File: config.mk
export PLATFORM = asap7
export DESIGN_NAME = gcd_unit_param
export DESIGN_NICKNAME = d
export VERILOG_FILES = /design/src/rtl/gcd_unit_param.sv
export SDC_FILE = /design/constraint.sdc
export NUM_CORES = 1
export LEC_CHECK = 0
export BUFFER_PORTS_ARGS = -buffer_cell BUFx2_ASAP7_75t_R
export CAP_MARGIN = 40
export CELL_PAD_IN_SITES_DETAIL_PLACEMENT = 1
export CELL_PAD_IN_SITES_GLOBAL_PLACEMENT = 2
export CORE_MARGIN = 0.5
export CORE_UTILIZATION = 30
export CORNER = WC
export CTS_CLUSTER_SIZE = 40
export DETAILED_ROUTE_END_ITERATION = 10
export PLACE_DENSITY = 0.74
export SLEW_MARGIN = 0
export SYNTH_ARGS = -nofsm -noshare
export SYNTH_HDL_FRONTEND = slang
export SYNTH_SLANG_ARGS = --single-unit
File: constraint.sdc
# times in ps, capacitances in fF
create_clock -name clk -period 770 [get_ports clk]
set_input_delay 115.5 -clock clk [delete_from_list [all_inputs] [get_ports clk]]
set_output_delay 115.5 -clock clk [all_outputs]
set_load 5 [all_outputs]
File: src/rtl/gcd_unit_param.sv
`default_nettype none
// ============================================================================
// Module   : gcd_unit_param
// Purpose  : Parametrised GCD engine with valid/ready request and response
//            handshakes. The algorithm is chosen at elaboration time:
//            subtractive Euclid (ALGO=0) or binary Stein (ALGO=1). The engine
//            also reports how many CALC cycles each operand pair took.
// Ports    : clk         - rising-edge clock
//            reset       - asynchronous, active-low reset
//            req_val     - request operands valid
//            req_rdy     - engine can accept a request (IDLE, out of reset)
//            req_a/req_b - operands, WIDTH bits
//            resp_val    - result valid (DONE state)
//            resp_rdy    - consumer accepts the result
//            resp_gcd    - gcd(a,b); gcd(x,0)=x; gcd(0,0)=0
//            resp_cycles - CALC cycles used, saturating at 2^CNT_W-1
//            resp_zero   - both operands were zero
// Revision : 1.0 - initial release
// ============================================================================
module gcd_unit_param #(
    parameter int WIDTH = 16,
    parameter int CNT_W = 8,
    parameter int ALGO  = 0
) (
    input  logic             clk,
    input  logic             reset,
    input  logic             req_val,
    output logic             req_rdy,
    input  logic [WIDTH-1:0] req_a,
    input  logic [WIDTH-1:0] req_b,
    output logic             resp_val,
    input  logic             resp_rdy,
    output logic [WIDTH-1:0] resp_gcd,
    output logic [CNT_W-1:0] resp_cycles,
    output logic             resp_zero
);

    // K holds the common power of two factored out by Stein; it can reach at
    // most WIDTH, so it needs ceil(log2(WIDTH+1)) bits.
    localparam int               c_K_W     = $clog2(WIDTH + 1);
    localparam logic [CNT_W-1:0] c_CNT_MAX = '1;

    typedef enum logic [1:0] {
        S_IDLE = 2'd0,
        S_CALC = 2'd1,
        S_DONE = 2'd2
    } state_t;

    state_t           r_state, w_state_nxt;
    logic [WIDTH-1:0] r_a, w_a_nxt;
    logic [WIDTH-1:0] r_b, w_b_nxt;
    logic [c_K_W-1:0] r_k, w_k_nxt;
    logic [CNT_W-1:0] r_count, w_count_nxt;
    logic             r_zflag, w_zflag_nxt;
    logic [WIDTH-1:0] r_gcd, w_gcd_nxt;
    logic [CNT_W-1:0] r_cycles, w_cycles_nxt;
    logic             r_zero, w_zero_nxt;

    logic [CNT_W-1:0] w_count_inc;
    logic [WIDTH-1:0] w_diff_ab;
    logic [WIDTH-1:0] w_diff_ba;
    logic [WIDTH-1:0] w_shl_a;
    logic [WIDTH-1:0] w_shl_b;

    // Saturating iteration counter value for this CALC cycle.
    assign w_count_inc = (r_count == c_CNT_MAX) ? r_count : r_count + 1'b1;
    assign w_diff_ab   = r_a - r_b;
    assign w_diff_ba   = r_b - r_a;
    // Shifted result stays in WIDTH bits: the true gcd always fits.
    assign w_shl_a     = r_a << r_k;
    assign w_shl_b     = r_b << r_k;

    assign req_rdy     = (r_state == S_IDLE) && reset;
    assign resp_val    = (r_state == S_DONE);
    assign resp_gcd    = r_gcd;
    assign resp_cycles = r_cycles;
    assign resp_zero   = r_zero;

    always_ff @(posedge clk or negedge reset) begin
        if (!reset) begin
            r_state  <= S_IDLE;
            r_a      <= '0;
            r_b      <= '0;
            r_k      <= '0;
            r_count  <= '0;
            r_zflag  <= 1'b0;
            r_gcd    <= '0;
            r_cycles <= '0;
            r_zero   <= 1'b0;
        end else begin
            r_state  <= w_state_nxt;
            r_a      <= w_a_nxt;
            r_b      <= w_b_nxt;
            r_k      <= w_k_nxt;
            r_count  <= w_count_nxt;
            r_zflag  <= w_zflag_nxt;
            r_gcd    <= w_gcd_nxt;
            r_cycles <= w_cycles_nxt;
            r_zero   <= w_zero_nxt;
        end
    end

    always_comb begin
        w_state_nxt  = r_state;
        w_a_nxt      = r_a;
        w_b_nxt      = r_b;
        w_k_nxt      = r_k;
        w_count_nxt  = r_count;
        w_zflag_nxt  = r_zflag;
        w_gcd_nxt    = r_gcd;
        w_cycles_nxt = r_cycles;
        w_zero_nxt   = r_zero;

        case (r_state)
            S_IDLE: begin
                if (req_val && req_rdy) begin
                    w_a_nxt     = req_a;
                    w_b_nxt     = req_b;
                    w_k_nxt     = '0;
                    w_count_nxt = '0;
                    w_zflag_nxt = (req_a == '0) && (req_b == '0);
                    w_state_nxt = S_CALC;
                end
            end

            S_CALC: begin
                w_count_nxt = w_count_inc;
                if (ALGO == 0) begin
                    if (r_b == '0) begin
                        w_gcd_nxt   = r_a;
                        w_state_nxt = S_DONE;
                    end else if (r_a < r_b) begin
                        w_a_nxt = r_b;
                        w_b_nxt = r_a;
                    end else begin
                        w_a_nxt = w_diff_ab;
                    end
                end else begin
                    if (r_a == '0) begin
                        w_gcd_nxt   = w_shl_b;
                        w_state_nxt = S_DONE;
                    end else if (r_b == '0) begin
                        w_gcd_nxt   = w_shl_a;
                        w_state_nxt = S_DONE;
                    end else if (!r_a[0] && !r_b[0]) begin
                        w_a_nxt = r_a >> 1;
                        w_b_nxt = r_b >> 1;
                        w_k_nxt = r_k + 1'b1;
                    end else if (!r_a[0]) begin
                        w_a_nxt = r_a >> 1;
                    end else if (!r_b[0]) begin
                        w_b_nxt = r_b >> 1;
                    end else if (r_a >= r_b) begin
                        // Both odd: the difference is even, halve it at once.
                        w_a_nxt = w_diff_ab >> 1;
                    end else begin
                        w_b_nxt = w_diff_ba >> 1;
                    end
                end
                // The terminating cycle is included in the reported count.
                if (w_state_nxt == S_DONE) begin
                    w_cycles_nxt = w_count_inc;
                    w_zero_nxt   = r_zflag;
                end
            end

            S_DONE: begin
                if (resp_rdy) begin
                    w_state_nxt = S_IDLE;
                end
            end

            default: begin
                w_state_nxt = S_IDLE;
            end
        endcase
    end

endmodule
`default_nettype wire

File: asap7_excerpts/config.mk
# Excerpt of asap7/config.mk
# The design's config.mk overrides what is set with ?=.
export DONT_USE_CELLS          = *x1p*_ASAP7* *xp*_ASAP7*
export DONT_USE_CELLS          += SDF* ICG*
export IO_PLACER_H             ?= M4
export IO_PLACER_V             ?= M5
export MIN_ROUTING_LAYER       ?= M2
export MIN_CLK_ROUTING_LAYER   ?= M4
export MAX_ROUTING_LAYER       ?= M7
File: asap7_excerpts/tech.lef
# Excerpt of asap7/lef/asap7_tech_1x_201209.lef
LAYER M2
  TYPE ROUTING ;
  DIRECTION HORIZONTAL ;
  WIDTH 0.018 ;
  PITCH 0.045 0.036 ;
END M2
LAYER M3
  TYPE ROUTING ;
  DIRECTION VERTICAL ;
  PITCH 0.036 ;
  WIDTH 0.018 ;
END M3
LAYER M4
  TYPE ROUTING ;
  DIRECTION HORIZONTAL ;
  PITCH 0.048 ;
  WIDTH 0.024 ;
END M4
LAYER M5
  TYPE ROUTING ;
  DIRECTION VERTICAL ;
  PITCH 0.048 ;
  WIDTH 0.024 ;
END M5
LAYER M6
  TYPE ROUTING ;
  DIRECTION HORIZONTAL ;
  PITCH 0.064 ;
  WIDTH 0.032 ;
END M6
LAYER M7
  TYPE ROUTING ;
  DIRECTION VERTICAL ;
  PITCH 0.064 ;
  WIDTH 0.032 ;
  TYPE ROUTING ;
  DIRECTION VERTICAL ;
END M7
# Excerpt of asap7/lef/asap7sc7p5t_28_R_1x_220121a.lef
SITE asap7sc7p5t
  CLASS CORE ;
  SIZE 0.054 BY 0.270 ;
END asap7sc7p5t
File: asap7_excerpts/setRC.tcl
# Excerpt of asap7/setRC.tcl
# kohm/um and fF/um, for estimates until the routed wires are extracted.
set_layer_rc -layer M2 -resistance 4.62311E-02 -capacitance 1.84542E-01
set_layer_rc -layer M3 -resistance 3.63251E-02 -capacitance 1.53955E-01
set_layer_rc -layer M4 -resistance 2.03083E-02 -capacitance 1.89434E-01
set_layer_rc -layer M5 -resistance 1.93005E-02 -capacitance 1.71593E-01
set_layer_rc -layer M6 -resistance 1.18619E-02 -capacitance 1.76146E-01
set_layer_rc -layer M7 -resistance 1.25311E-02 -capacitance 1.47030E-01
set_wire_rc -signal -resistance 3.23151E-02 -capacitance 1.73323E-01
set_wire_rc -clock -resistance 5.13971E-02 -capacitance 1.44549E-01
File: asap7_excerpts/cells.lib
/* An excerpt, not the whole library; the values are those that the flow read. It holds, for a
   selection of cell families, the type with the most total area after synthesis. It also covers
   part of the worst setup path after layout. Some of that path's arcs have their delay table, with
   only the index points near the path's slews and loads. Where several tables fit an arc's edges,
   the slowest sets its delay; tables that set no delay on this path are left out. Further tables
   are examples, with their first few index points only. All files have the units and conditions of
   the first. Everything else is left out. */
/* asap7/lib/NLDM/asap7sc7p5t_AO_RVT_SS_nldm_211120.lib.gz */
library (asap7sc7p5t_AO_RVT_SS_nldm_211120) {
  delay_model : table_lookup;
  capacitive_load_unit (1,ff);
  leakage_power_unit : "1pW";
  time_unit : "1ps";
  voltage_unit : "1V";
  nom_temperature : 100;
  nom_voltage : 0.63;
  operating_conditions (PVT_0P63V_100C) {
    process : 1;
    temperature : 100;
    voltage : 0.63;
  }
  power_lut_template (power_template_7x7_x1) {
    variable_1 : input_transition_time;
    variable_2 : total_output_net_capacitance;
  }
  cell (AO21x1_ASAP7_75t_R) {
    area : 0.08748;
    leakage_power () {
      value : 1595.57;
    }
    pin (Y) {
      direction : output;
      function : "(A1 * A2) + (B)";
      internal_power () {
        related_pin : "B";
        when : "(!A1 * !A2)";
        rise_power (power_template_7x7_x1) {
          index_1 ("5, 10");
          index_2 ("0.72, 1.44");
          values ( \
            "0.0825674, 0.085276", \
            "0.0801757, 0.0829891" \
          );
        }
      }
    }
    pin (A1) {
      direction : input;
      capacitance : 0.514506;
      rise_capacitance : 0.514506;
      fall_capacitance : 0.50706;
    }
    pin (A2) {
      direction : input;
      capacitance : 0.528252;
      rise_capacitance : 0.528014;
      fall_capacitance : 0.528252;
    }
    pin (B) {
      direction : input;
      capacitance : 0.529141;
      rise_capacitance : 0.525341;
      fall_capacitance : 0.529141;
    }
  }
}
/* asap7/lib/NLDM/asap7sc7p5t_OA_RVT_SS_nldm_211120.lib.gz */
library (asap7sc7p5t_OA_RVT_SS_nldm_211120) {
  lu_table_template (delay_template_7x7_x1) {
    variable_1 : input_net_transition;
    variable_2 : total_output_net_capacitance;
  }
  cell (OA21x2_ASAP7_75t_R) {
    area : 0.10206;
    leakage_power () {
      value : 2495.68;
    }
    pin (Y) {
      direction : output;
      function : "(A1 * B) + (A2 * B)";
    }
    pin (A1) {
      direction : input;
      capacitance : 0.513005;
      rise_capacitance : 0.508331;
      fall_capacitance : 0.513005;
    }
    pin (A2) {
      direction : input;
      capacitance : 0.542924;
      rise_capacitance : 0.542924;
      fall_capacitance : 0.542145;
    }
    pin (B) {
      direction : input;
      capacitance : 0.531608;
      rise_capacitance : 0.531608;
      fall_capacitance : 0.525547;
    }
  }
  cell (OA31x2_ASAP7_75t_R) {
    area : 0.2187;
    pin (Y) {
      direction : output;
      function : "(A1 * B1) + (A2 * B1) + (A3 * B1)";
      timing () {
        related_pin : "A3";
        timing_sense : positive_unate;
        timing_type : combinational;
        cell_fall (delay_template_7x7_x1) {
          index_1 ("20, 40");
          index_2 ("1.44, 2.88");
          values ( \
            "40.0733, 45.4905", \
            "45.467, 50.8544" \
          );
        }
      }
    }
    pin (A1) {
      direction : input;
      capacitance : 0.82115;
      rise_capacitance : 0.811199;
      fall_capacitance : 0.82115;
    }
    pin (A2) {
      direction : input;
      capacitance : 0.825409;
      rise_capacitance : 0.817764;
      fall_capacitance : 0.825409;
    }
    pin (A3) {
      direction : input;
      capacitance : 1.00409;
      rise_capacitance : 1.00409;
      fall_capacitance : 1.00095;
    }
    pin (B1) {
      direction : input;
      capacitance : 0.466158;
      rise_capacitance : 0.466158;
      fall_capacitance : 0.460457;
    }
  }
}
/* asap7/lib/NLDM/asap7sc7p5t_SEQ_RVT_SS_nldm_220123.lib */
library (asap7sc7p5t_SEQ_RVT_SS_nldm_220123) {
  lu_table_template (delay_template_7x7) {
    variable_1 : input_net_transition;
    variable_2 : total_output_net_capacitance;
  }
  power_lut_template (passive_power_template_7x1) {
    variable_1 : input_transition_time;
  }
  cell (DFFASRHQNx1_ASAP7_75t_R) {
    area : 0.37908;
    leakage_power () {
      value : 4004.39;
    }
    pin (QN) {
      direction : output;
      function : "IQN";
      timing () {
        related_pin : "CLK";
        timing_sense : non_unate;
        timing_type : rising_edge;
        cell_fall (delay_template_7x7) {
          index_1 ("20, 40");
          index_2 ("2.88, 5.76, 11.52");
          values ( \
            "109.433, 129.978, 162.66", \
            "116.347, 136.878, 169.595" \
          );
        }
      }
    }
    pin (CLK) {
      direction : input;
      capacitance : 0.433982;
      rise_capacitance : 0.433982;
      fall_capacitance : 0.433396;
      internal_power () {
        when : "(!D * !RESETN * !SETN * !QN)";
        rise_power (passive_power_template_7x1) {
          index_1 ("5, 10");
          values ( \
            "0.212268, 0.210696" \
          );
        }
      }
    }
    pin (D) {
      direction : input;
      capacitance : 0.527811;
      rise_capacitance : 0.527811;
      fall_capacitance : 0.521693;
    }
    pin (RESETN) {
      direction : input;
      capacitance : 0.704025;
      rise_capacitance : 0.704025;
      fall_capacitance : 0.701066;
    }
    pin (SETN) {
      direction : input;
      capacitance : 1.02641;
      rise_capacitance : 1.02641;
      fall_capacitance : 1.0259;
    }
    ff (IQN,IQNN) {
      clear : "!SETN";
      clocked_on : "CLK";
      next_state : "!D";
      preset : "!RESETN";
    }
  }
}
/* asap7/lib/NLDM/asap7sc7p5t_SIMPLE_RVT_SS_nldm_211120.lib.gz */
library (asap7sc7p5t_SIMPLE_RVT_SS_nldm_211120) {
  lu_table_template (delay_template_7x7_x1) {
    variable_1 : input_net_transition;
    variable_2 : total_output_net_capacitance;
  }
  cell (AND2x2_ASAP7_75t_R) {
    area : 0.08748;
    pin (Y) {
      direction : output;
      function : "(A * B)";
      timing () {
        related_pin : "A";
        timing_sense : positive_unate;
        timing_type : combinational;
        cell_rise (delay_template_7x7_x1) {
          index_1 ("20, 40");
          index_2 ("1.44, 2.88");
          values ( \
            "32.3821, 38.0424", \
            "37.2507, 42.8406" \
          );
        }
      }
    }
    pin (A) {
      direction : input;
      capacitance : 0.447496;
      rise_capacitance : 0.447496;
      fall_capacitance : 0.437154;
    }
    pin (B) {
      direction : input;
      capacitance : 0.490388;
      rise_capacitance : 0.489888;
      fall_capacitance : 0.490388;
    }
  }
  cell (AND3x1_ASAP7_75t_R) {
    area : 0.08748;
    leakage_power () {
      value : 1507.8;
    }
    pin (Y) {
      direction : output;
      function : "(A * B * C)";
    }
    pin (A) {
      direction : input;
      capacitance : 0.548668;
      rise_capacitance : 0.547046;
      fall_capacitance : 0.548668;
    }
    pin (B) {
      direction : input;
      capacitance : 0.511133;
      rise_capacitance : 0.511133;
      fall_capacitance : 0.501984;
    }
    pin (C) {
      direction : input;
      capacitance : 0.510343;
      rise_capacitance : 0.510343;
      fall_capacitance : 0.499426;
    }
  }
  cell (MAJx2_ASAP7_75t_R) {
    area : 0.13122;
    pin (Y) {
      direction : output;
      function : "(A * B) + (A * C) + (B * C)";
      timing () {
        related_pin : "C";
        timing_sense : positive_unate;
        timing_type : combinational;
        when : "(!A * B)";
        cell_fall (delay_template_7x7_x1) {
          index_1 ("40, 80, 160");
          index_2 ("1.44, 2.88");
          values ( \
            "50.9122, 56.3438", \
            "59.708, 65.3224", \
            "71.9974, 77.8851" \
          );
        }
      }
    }
    pin (A) {
      direction : input;
      capacitance : 0.55588;
      rise_capacitance : 0.555594;
      fall_capacitance : 0.55588;
    }
    pin (B) {
      direction : input;
      capacitance : 1.04623;
      rise_capacitance : 1.03783;
      fall_capacitance : 1.04623;
    }
    pin (C) {
      direction : input;
      capacitance : 0.882621;
      rise_capacitance : 0.882621;
      fall_capacitance : 0.880914;
    }
  }
  cell (NAND2x1_ASAP7_75t_R) {
    area : 0.08748;
    pin (Y) {
      direction : output;
      function : "(!A) + (!B)";
      timing () {
        related_pin : "B";
        timing_sense : negative_unate;
        timing_type : combinational;
        cell_rise (delay_template_7x7_x1) {
          index_1 ("160, 320");
          index_2 ("0.72, 1.44, 2.88");
          values ( \
            "41.2719, 53.0757, 71.5333", \
            "56.4957, 71.9807, 96.7436" \
          );
        }
      }
    }
    pin (A) {
      direction : input;
      capacitance : 0.924899;
      rise_capacitance : 0.924899;
      fall_capacitance : 0.89242;
    }
    pin (B) {
      direction : input;
      capacitance : 0.924444;
      rise_capacitance : 0.924352;
      fall_capacitance : 0.924444;
    }
  }
  cell (OR2x2_ASAP7_75t_R) {
    area : 0.08748;
    pin (Y) {
      direction : output;
      function : "(A) + (B)";
      timing () {
        related_pin : "B";
        timing_sense : positive_unate;
        timing_type : combinational;
        cell_fall (delay_template_7x7_x1) {
          index_1 ("10, 20, 40");
          index_2 ("11.52, 23.04, 46.08, 92.16");
          values ( \
            "64.8681, 93.2879, 149.302, 260.933", \
            "67.7275, 96.1593, 152.161, 263.814", \
            "73.7992, 102.232, 158.231, 269.898" \
          );
        }
      }
    }
    pin (A) {
      direction : input;
      capacitance : 0.473034;
      rise_capacitance : 0.464643;
      fall_capacitance : 0.473034;
    }
    pin (B) {
      direction : input;
      capacitance : 0.486821;
      rise_capacitance : 0.486821;
      fall_capacitance : 0.485815;
    }
  }
}
## Yosys cells after proc, flatten, opt, wreduce, memory -nomap -nowiden

Index checks and enable logic that the tools add are counted.

| word-level totals | value |
|---|---|
| register bits after elaboration | 68 |
| output and inout bits | 27 |
| word-level logic and storage cells | 50 |
| input bits | 36 |

| cells by class | value |
|---|---|
| order comparisons | 1 |
| mux-type cells | 16 |
| reductions and logical operators | 15 |
| $add $sub $neg | 2 |
| equality and inequality tests | 8 |

Operators with widths:

| cell | number |
|---|---|
| $mux W16 | 6 |
| $pmux W16 S2 | 2 |
| $logic_not A16 Y1 | 3 |
| $lt A16 B16 Y1 | 1 |
| $mux W8 | 2 |
| $pmux W8 S2 | 1 |
| $sub A16 B16 Y16 | 1 |
| $reduce_and A2 Y1 | 5 |
| $add A8 B1 Y8 const B | 1 |
| $eq A8 B8 Y1 const B | 1 |
| $mux W2 | 4 |
| $pmux W2 S3 | 1 |
| $eq A2 B2 Y1 const B | 2 |
| $ne A2 B1 Y1 const B | 2 |
| $ne A2 B2 Y1 const B | 2 |
| $reduce_and A4 Y1 | 1 |
| $logic_and A1 B1 Y1 | 3 |
| $reduce_and A3 Y1 | 1 |
| $eq A2 B1 Y1 const B | 1 |
| $logic_not A2 Y1 | 1 |
| $reduce_bool A2 Y1 | 1 |

## Logic depth before layout (Yosys ltp)

| logic depth | value |
|---|---|
| depth after elaboration | 5 |
| depth in mapped cells | 12 |
| gate-level depth less buffers | 10 |

## Worst setup path before layout

Ideal clock, no wire load.

| timing | value |
|---|---|
| kind | register to register |
| start | reg r_b[0] |
| end | reg r_b[4] |
| buffers on the path | 2 |
| clock period less this slack | 598.0 ps |
| setup time | 34.0 ps |
| arrival | 563.9 ps |
| required time | 736.0 ps |
| path slack | 172.0 ps |
| stages on the path, launching flop included | 13 |
| path through | DFFASRHQNx1 INVx1 AND2x2 FAx1 MAJx2 OA211x2 OA211x2 OA31x2 OR2x2 BUFx6f BUFx12f NAND2x1 OA21x2 |

| between the ends | value |
|---|---|
| longest elaborated chain between the ends | 3 |
| elaborated cells on any way between the ends | 5 |
| classes of those cells | order compare (1); eq/ne (2); reduce/logical (2) |

Ends and longest elaborated chain:

| item | line | source |
|---|---|---|
| from (decl) | 51 | `logic [WIDTH-1:0] r_b, w_b_nxt;` |
| from (signal assigned) | 93 | `r_b <= w_b_nxt;` |
| $lt A16 B16 Y1 / $logic_not A16 Y1 (equally long branches) | 132, 129 |  |
| $ne A2 B2 Y1 (no source line) | -- |  |
| $reduce_and A4 Y1 (no source line) * | -- |  |

Mark *: on every way between the ends. The rest lies on a longest branch, timed or not.
A chain may end at the register's enable or synchronous reset.

## Final worst setup path

| timing | value |
|---|---|
| start | reg r_b[0] |
| end | reg r_b[10] |

The elaborated chain is that of the path after synthesis.

## Cells and area after synthesis, for the excerpt's cell types

Instances and area:

| cell | number | total area (um^2) |
|---|---|---|
| DFFASRHQNx1 | 68 | 25.777 |
| AO21x1 | 75 | 6.561 |
| OA21x2 | 49 | 5.001 |
| AND3x1 | 43 | 3.762 |
| NAND2x1 | 34 | 2.974 |
| AND2x2 | 30 | 2.624 |
| OR2x2 | 8 | 0.700 |
| OA31x2 | 3 | 0.656 |
| MAJx2 | 4 | 0.525 |
| other types (29) | 226 | 22.060 |
| total | 540 | 70.640 |

## Cell delays on the worst setup path of the routed design

Extracted parasitics: loads include the wires, and delays are computed at the effective capacitance, not at the whole load.

| launch | value |
|---|---|
| kind | register to register |
| clock arrival at the launching flip-flop | 93.0 ps |

Arc by arc:

| cell | arc | edge in and out | input wire delay (ps) | input transition (ps) | load capacitance (fF) | arc delay (ps) |
|---|---|---|---|---|---|---|
| DFFASRHQNx1 | CLK->QN | rise->fall | 0.0 | 34.0 | 3.90 | 121.3 |
| INVx1 | A->Y | fall->rise | 0.4 | 72.0 | 0.96 | 28.3 |
| AND2x2 | A->Y | rise->rise | 0.0 | 33.5 | 1.61 | 36.3 |
| FAx1 | CI->CON | rise->fall | 0.2 | 20.5 | 1.98 | 36.3 |
| MAJx2 | C->Y | fall->fall | 0.1 | 60.6 | 1.42 | 55.3 |
| OA211x2 | A2->Y | fall->fall | 0.1 | 21.2 | 2.36 | 56.6 |
| OA211x2 | A2->Y | fall->fall | 0.2 | 29.1 | 3.87 | 64.4 |
| OA31x2 | A3->Y | fall->fall | 0.4 | 37.4 | 2.36 | 48.1 |
| OR2x2 | B->Y | fall->fall | 0.1 | 25.3 | 27.85 | 101.6 |
| NAND2x1 | B->Y | fall->rise | 15.0 | 169.6 | 0.74 | 42.5 |
| OA21x2 | B->Y | rise->rise | 0.1 | 49.2 | 0.60 | 38.7 |

| end of the path | value |
|---|---|
| arrival | 739.1 ps |
| required time | 837.8 ps |
| path slack | 98.8 ps |

==> key figures <==
Clock network
  – Clock tree sinks: 68
  – CTS Hold Bufs: 0
  – TritonCTS clock tree: done
  – Count of instances resized after the clock tree is built: 0
  – Htree depth: 3
  – # Post-CTS Setup Buffers: 0
  – Clock edge transition at the registers on the reported setup and hold paths: between 30 and 40 ps
  – Worst skew pair latency: 95 ps
  – Buffer levels on the longest clock path: 2
  – Clock Tree Root: BUFx4_ASAP7_75t_R
  – Clock buffers created by TritonCTS: 9

Critical path
  – Highest net fanout along the worst path: 32
  – Startpoint types: flip-flop
  – Capturing element type of the critical path: flip-flop
  – Category of the critical setup timing path: reg -> reg
  – Arrival time at the worst endpoint: 739 ps
  – Critical path required time: 838 ps

Timing
  – Shortest period the worst path allows: 671 ps
  – Achievable clock frequency: 1490 MHz
  – Post-route setup TNS: 0 ps
  – Max Transition Viols Final: 0
  – Period utilization: 87.2%
  – Final hold violation count: 0
  – # setup viols final: 0
  – Unrepaired setup endpoints after global routing: false
  – Tightest Pin Transition: 232 ps
  – Worst-case clock skew: 6.78 ps
  – Worst slew margin: between 20% and 30%

Floorplanning
  – Cell row count: 56
  – Die extent in x: 16.3 µm
  – Die Ht: 16.3 µm
  – Number of placed I/O pins: 63
  – Die Area: 267 µm²
  – Starting Density: 30.6%
  – CORE AREA: 231 µm²

Global routing
  – GRT Util Overall: roughly 8.9%
  – Wire length of the first global-routing pass: roughly 2900 µm
  – Vias in the first global route: 5169
  – Pin count of the biggest net entering global routing: 70
  – Overflow left after global routing: 0

Cells and area
  – Sequential standard cell area: around 26 µm²
  – Signed area change from the synthesized netlist to the final layout: 15.1%
  – Post-Layout Cell Count: 776
  – Post-route design area: 81.3 µm²
  – Proportion of layout cells with a drive suffix above 1: 33.6%
  – Utilization of the core after routing: roughly a third
  – Layout fillers: 1388
  – Multi-input logic area: 39.1 µm²
  – Final layout net count: roughly 700
  – Ant diodes: 0

Route
  – Via count: roughly 5600
  – M2 Wirelength: 796 µm
  – Post-detailed-route wirelength per cell: ~2.5 µm
  – Count of unresolved DRC violations after routing: 0
  – Wirelength, routed: around 1900 µm
  – Remaining antenna violation count after routing: 0
  – Top layer used by detailed routing: M5
  – Post-detailed-route via-to-cell ratio: a little over 7
  – Number of detailed-route iterations in the first pass: 3
  – Routed length on M3: 941 µm
  – M4 wire length: 138 µm
  – 1st-iter DRT viols: roughly 150

Placed design
  – IO Port Bufs: 62
  – Total half-perimeter wirelength after legalization and detailed placement: 1450 µm
  – Placed cell count: 760
  – Weighted congestion reported at the end of routability-driven placement: between 0.5 and 0.6
  – Post-place instance area: 79.3 µm²

Synthesis
  – Top flip-flop cell by instance count after synthesis: DFFASRHQNx1_ASAP7_75t_R
  – Most instantiated library cell after synthesis: AO21x1_ASAP7_75t_R
  – Asr flop ratio synth: 100%
  – Post-synthesis instance area: 70.6 µm²
  – Fraction of synthesized cell area taken by the top area cell type: 36.5%
  – Leading area contributor after synthesis: DFFASRHQNx1_ASAP7_75t_R
  – Number of distinct library cells after synthesis: 38
  – Fraction of the yosys area taken by sequential cells: roughly 36%
  – Top cells by area in the synthesized netlist: DFFASRHQNx1_ASAP7_75t_R 36%, AO21x1_ASAP7_75t_R 9.3%, OA21x2_ASAP7_75t_R 7.1%, AND3x1_ASAP7_75t_R 5.3%, XNOR2x2_ASAP7_75t_R 4.3%
  – Number of synthesized register bits: 68
  – Mean area per synthesized cell: approximately 0.13 µm²
  – Synthesized instance count: 540
  – Synth cell count leaders: 75 x AO21x1_ASAP7_75t_R, 68 x DFFASRHQNx1_ASAP7_75t_R, 63 x INVx1_ASAP7_75t_R
  – Total of warnings raised by yosys: 1

Status
  – Run status: finished, final reports clean

Job
  – Number of max-cap violations: 0

Pwr
  – Maximum vdd ir drop: between 0.002 and 0.0025 V
  – Power density over the cells: 8180 nW/µm²
  – Power after layout: 0.665 mW
  – Leak Pwr: between 800 and 900 nW

Worst hold path
  – Hold WC Path Type: in -> reg
## layout by cell type (no fill, tap or decap), types with 13 or more instances in the layout
cell type and instances:
AO21x1_ASAP7_75t_R 75, BUFx2_ASAP7_75t_R 69, DFFASRHQNx1_ASAP7_75t_R 68, TIEHIx1_ASAP7_75t_R 68, INVx1_ASAP7_75t_R 63, OA21x2_ASAP7_75t_R 49, AND3x1_ASAP7_75t_R 43, NAND2x1_ASAP7_75t_R 34
AND2x2_ASAP7_75t_R 30, XNOR2x2_ASAP7_75t_R 19, OR3x1_ASAP7_75t_R 17, AO221x1_ASAP7_75t_R 13
## final cells by class
class	instances	area share (%)
Clock buffer	13	2.10
Clock inverter	3	0.359
Inverter	64	3.46
Multi-Input combinational cell	376	48.2
Sequential cell	68	31.7
Tap cell	112	4.02
Tie cell	68	3.66
Timing Repair Buffer	72	6.55
## routing by layer
layer  GRT usage [%]  vias up
M7                 0        -
M6                 0        0
M5              2.16        0
M4              1.60       53
M3              18.0      307
M2              21.6     3218
M1                 -     2056
## final timing paths
check / from / end / slack (ps) / cells past startpoint
max in group asynchronous: reset / resp_gcd[15] / 627 / 2
worst max-delay path: r_b[0] / r_b[10] / 99 / 10
worst min-delay path: resp_rdy / r_state[1] / 61 / 3
min in group asynchronous: reset / resp_gcd[2] / 70 / 2
worst max register to register: r_b[0] / r_b[10] / 99 / 10
worst min register to register: resp_cycles[7] / resp_cycles[7] / 84 / 1
## kinds of logic after synthesis
| family | after synthesis | share of synthesized area, % |
|---|---|---|
| buf+inv | 95 | 8.03 |
| simple gates | 161 | 20.6 |
| other cells | 1 | 0.0619 |
| xor+xnor | 26 | 5.92 |
| fa+ha+maj | 5 | 1.03 |
| compound gates | 184 | 27.9 |
| flops | 68 | 36.5 |
## registers in the layout, summed over array words and instances (netlist names)
signal	count
r_a	16
r_count	8
r_state	2
r_zflag	1
resp_cycles	8
resp_gcd	16
r_b	16
resp_zero	1
## power by group
group          switching, mW  internal, mW  total, mW
logic                  0.204         0.243      0.447
clock network         0.0326        0.0344     0.0670
registers             0.0382         0.112      0.151
total                  0.275         0.390      0.665
## critical path: stages (launching register included)
cell and delay [ps]:
DFFASRHQNx1_ASAP7_75t_R 121, INVx1_ASAP7_75t_R 28, AND2x2_ASAP7_75t_R 36, FAx1_ASAP7_75t_R 36
MAJx2_ASAP7_75t_R 55, OA211x2_ASAP7_75t_R 57, OA211x2_ASAP7_75t_R 64, OA31x2_ASAP7_75t_R 48
OR2x2_ASAP7_75t_R 102, NAND2x1_ASAP7_75t_R 42, OA21x2_ASAP7_75t_R 39
## stage by stage
step                      hold WS (ps)  setup WS [ps]
final                             60.6           98.8
after floorplan                   80.9            172
after global routing              55.9           74.4
after CTS                         58.1           99.7
after detailed placement          85.5            101
after global placement            83.9            119
Power figures use the tool's default switching activity.
